File: src/rtl/rotation_decoder.sv
// rotation_decoder: sequential search for the rotation amount mapping ref_in to rot_in.
// Define ROTDEC_BIDIR_EN to search left and right rotations in parallel (halves no-match latency).
module rotation_decoder #(
  parameter int WIDTH = 8,
  parameter int CNT_W = $clog2(WIDTH)
) (
  input  logic             clk,
  input  logic             rst_n,
  input  logic             start,
  input  logic [WIDTH-1:0] ref_in,
  input  logic [WIDTH-1:0] rot_in,
  output logic             busy,
  output logic             done,
  output logic             found,
  output logic [CNT_W-1:0] amount,
  output logic             dir_out
);
  typedef enum logic {IDLE, SEARCH} state_t;
  state_t state;
  logic [WIDTH-1:0] cand, tgt;
  logic [CNT_W-1:0] cnt;
  logic hit_l, hit_r, hit;
`ifdef ROTDEC_BIDIR_EN
  // candr walks right while cand walks left; both directions meet at WIDTH/2
  logic [WIDTH-1:0] candr;
  localparam logic [CNT_W-1:0] LAST = CNT_W'(WIDTH / 2);
  assign hit_r = candr == tgt;
`else
  localparam logic [CNT_W-1:0] LAST = CNT_W'(WIDTH - 1);
  assign hit_r = 1'b0;
`endif
  assign hit_l = cand == tgt;
  assign hit = hit_l || hit_r;
  always_ff @(posedge clk) begin
    if (!rst_n) begin
      state   <= IDLE;
      cand    <= '0;
      tgt     <= '0;
      cnt     <= '0;
      busy    <= 1'b0;
      done    <= 1'b0;
      found   <= 1'b0;
      amount  <= '0;
      dir_out <= 1'b0;
`ifdef ROTDEC_BIDIR_EN
      candr   <= '0;
`endif
    end else begin
      done <= 1'b0;
      if (state == IDLE) begin
        if (start) begin
          cand    <= ref_in;
          tgt     <= rot_in;
          cnt     <= '0;
          busy    <= 1'b1;
          found   <= 1'b0;
          amount  <= '0;
          dir_out <= 1'b0;
          state   <= SEARCH;
`ifdef ROTDEC_BIDIR_EN
          candr   <= ref_in;
`endif
        end
      end else if (hit || cnt == LAST) begin
        found   <= hit;
        amount  <= hit ? cnt : '0;
        dir_out <= !hit_l && hit_r;
        done    <= 1'b1;
        busy    <= 1'b0;
        state   <= IDLE;
      end else begin
        cand  <= {cand[WIDTH-2:0], cand[WIDTH-1]};
        cnt   <= cnt + 1'b1;
`ifdef ROTDEC_BIDIR_EN
        candr <= {candr[0], candr[WIDTH-1:1]};
`endif
      end
    end
  end
endmodule

File: config.mk
export PLATFORM = asap7
export DESIGN_NAME = rotation_decoder
export DESIGN_NICKNAME = d
export VERILOG_FILES = /design/src/rtl/rotation_decoder.sv
export SDC_FILE = /design/constraint.sdc
export NUM_CORES = 1
export LEC_CHECK = 0
export ABC_AREA = 1
export BUFFER_PORTS_ARGS = -buffer_cell BUFx2_ASAP7_75t_R
export CAP_MARGIN = 40
export CORE_ASPECT_RATIO = 1.75
export CORE_MARGIN = 1
export CORE_UTILIZATION = 35
export CORNER = WC
export CTS_BUF_LIST = BUFx4_ASAP7_75t_R BUFx8_ASAP7_75t_R
export DETAILED_ROUTE_END_ITERATION = 10
export HOLD_SLACK_MARGIN = 10.0
export RECOVER_POWER = 100
export SLEW_MARGIN = 20
export SYNTH_ARGS = -nofsm -noshare
export SYNTH_HDL_FRONTEND = slang
export SYNTH_SLANG_ARGS = --single-unit
File: constraint.sdc
# times in ps, capacitances in fF
create_clock -name clk -period 569 [get_ports clk]
set_clock_uncertainty 5 [all_clocks]
set_input_delay 170.7 -clock clk [delete_from_list [all_inputs] [get_ports clk]]
set_output_delay 170.7 -clock clk [all_outputs]
set_load 3 [all_outputs]
==> results.md <==
* Critical-path maximum fanout at 17
* Setup ws final at 128 ps
* Final period util at 77.4%
* Die ar. at 105 um2
* M2 WL at ~130 um
* Most frequent cells in the layout: 26 x DFFHQNx1, 26 x BUFx2, 24 x NOR2x1
* WL M3 at 195 um
* Vias in the first global route at 1,395
* Flops & latches, synth at 26
* Cell-internal power at 77.6 uW
* Worst EP required at 641 ps
* Clk pin slew, worst setup/hold paths at 41 ps
* CTS Root Cell: BUFx4
* Htree depth at 1
* Die width at around 8 um
* Row count at 39
* Pre-CTS setup slack at 109 ps
* Grt total ovfl at 0
* Post-CTS setup buffers at 0
* Final slew viol count at 0
* Clock group share of total power at a little over a fifth
* Post-CTS sizing at 0
* Slew @ Worst Pin at 218 ps
* Net Sw Frac at about a third
* Remaining DRCs at 0
* First-pass GRT wire length at 599 um
* Setup crit end kind: flop
* Critical Path Max Stage Delay at 106 ps
* Achievable Freq at 2270 MHz
* Clock buffer depth at 2
* Setup CP Type: primary input to flop
* Synthesized area per cell at around 0.13 um2
* CTS tree: built
* Hold violation count in the final report at 0
* Layout Area Growth over Synthesis at 12.7%
* Reg2reg start: state
* Hold path start: cnt[2]
* M4 routed WL at 15 um
* Clock sinks at 26
* Multi-input logic area at 13.3 um2
* Crit. Startpoint: start
* Setup TNS at 0 ps
* Mapped cell area at around 24 um2
* Total CTS buffers at 3
* Die height at 12.8 um
* Setup Viol. Count Final at 0
* RSZ-0062 raised after global routing: no
* Fraction of layout cells with a size suffix above 1 at a little over a third
* Seq/Total Area, Yosys at 32.2%
* Net switching power at 38.0 uW
* Slew HR at a little under a third
* Crit path top cell by count: OAI21x1
* Sequential share of power at 45.0%
* Slowest cell on the critical path: OAI21x1
* DR iter-0 viols at 49
* PD cells at 4370 nW/um2
* Post-DP HPWL at about 290 um
* Global placement routability congestion at 0.498
* Vias at between 1,000 and 1,500
* Crit path cell chain: BUFx2 > AND2x2 > INVx1 > OAI21x1 > OAI21x1 > NOR2x2
* VDD IR-drop max at 1.02 mV
* Netlist cell types at 24
* Routed len/inst at 1.32 um
* Status: complete, no violations
* Port bufs at 24
* YS warnings at 1
* Syn nets at 202
* Combinational power share at 33.2%
* Ant diodes at 0
* Tot GR Track Use at under 10%
* FF/Latch Area at 7.58 um2
* Min-delay worst type: flop to flop
* Largest net degree at the start of global routing at 24
* Final min period at ~440 ps
* Critical Path AT at 513 ps
* Drt total wl at 362 um
* Critical path launch point type: primary input
* Starting Density at 36.3%
* First-pass detailed-route iteration total at 2
* Leakage power at 0.276 uW
* Total core area at 64.8 um2
* Fin nets at 217
* Maxcap violations at 0
* I/O pin count at 26
* Mapped Cells at about 180
* Final ANT Viol Nets at 0
* Worst skew pair latency at 79 ps
* Fill cells at 350
* Hold-fix buffers, CTS at 0
* Vias per inst at 4.96
-- stage by stage --
step | hold WS [ps] | utilization (%) | power [uW] | std cells | instance area (um2)
floorplan | 75.6 | - | 91.1 | 183 | 23.5
global placement | 80.7 | 40.4 | 93.3 | 271 | 26.2
detailed placement | 82.2 | 40.4 | 93.6 | 271 | 26.2
CTS | 81.2 | 41.1 | 118 | 275 | 26.6
global route | 88.0 | 40.9 | 120 | 275 | 26.5
finish | 81.4 | 40.9 | 116 | 275 | 26.5
-- kinds of logic after synthesis --
kind of cell | count (synthesis) | synth area share, %
buffers and inverters | 37 | 10.7
other | 1 | 0.186
AOI/OAI and AO/OA | 39 | 18.1
xor gates and xnor gates | 17 | 11.7
and+or+nand+nor | 63 | 27.0
DFF | 26 | 32.2
-- registers in the layout (all words and copies together) (netlist names) --
name,cells
state,1
done,1
busy,1
tgt,8
found,1
amount,3
cnt,3
cand,8
-- power by group through the flow --
stage               registers, uW  logic (uW)  clock network (uW)
floorplan                    53.3        37.8                   0
global placement             54.2        39.1                   0
detailed placement           54.1        39.5                   0
CTS                          52.4        39.5                25.9
global route                 52.7        40.4                26.5
finish                       52.2        38.5                25.2
-- layout make-up --
class,count,area share (%)
well taps,78,8.58
multi-input cells,119,50.2
clock buffers,4,1.82
inverters,21,3.47
repair buffers,26,7.15
tie cells,1,0.165
flip-flops and latches,26,28.6
-- cells in the mapped netlist (all sizes together) --
cell type,number,area share (%)
AND2,2,0.74
AND3,1,0.37
AO21,9,3.3
AOI21,9,4.5
BUF,16,6.5
DFFHQN,26,32
INV,21,4.2
NAND2,21,8.3
NOR2,35,16
OA21,2,0.87
OA211,8,4.0
OAI21,11,5.5
OR3,1,0.37
OR4,3,1.5
TIELO,1,0.19
XNOR2,8,5.5
XOR2,9,6.3
-- final timing paths --
check             cells after the start  slack (ps)      end
hold reg to reg                       1          81   cnt[2]
setup reg to reg                      5         136  cand[5]
setup / recovery                      6         128  cand[5]
hold / removal                        1          81   cnt[2]
-- per-layer routing --
layer | up-vias | share of wire [%] | GRT usage (%)
M1 | 588 | - | -
M2 | 720 | 37 | 8.49
M3 | 37 | 54 | 10.1
M4 | 18 | 4.1 | 1.26
M5 | 0 | 4.7 | 2.24
M6 | 0 | 0 | 0
M7 | - | 0 | 0
-- worst max-delay path, delay by kind of cell --
kind                   cells  cell delay [ps]
and+or+nand+nor            2               58
AOI/OAI and AO/OA          2              152
buffers and inverters      2              128
No activity file was read; power rests on OpenSTA's default activity.
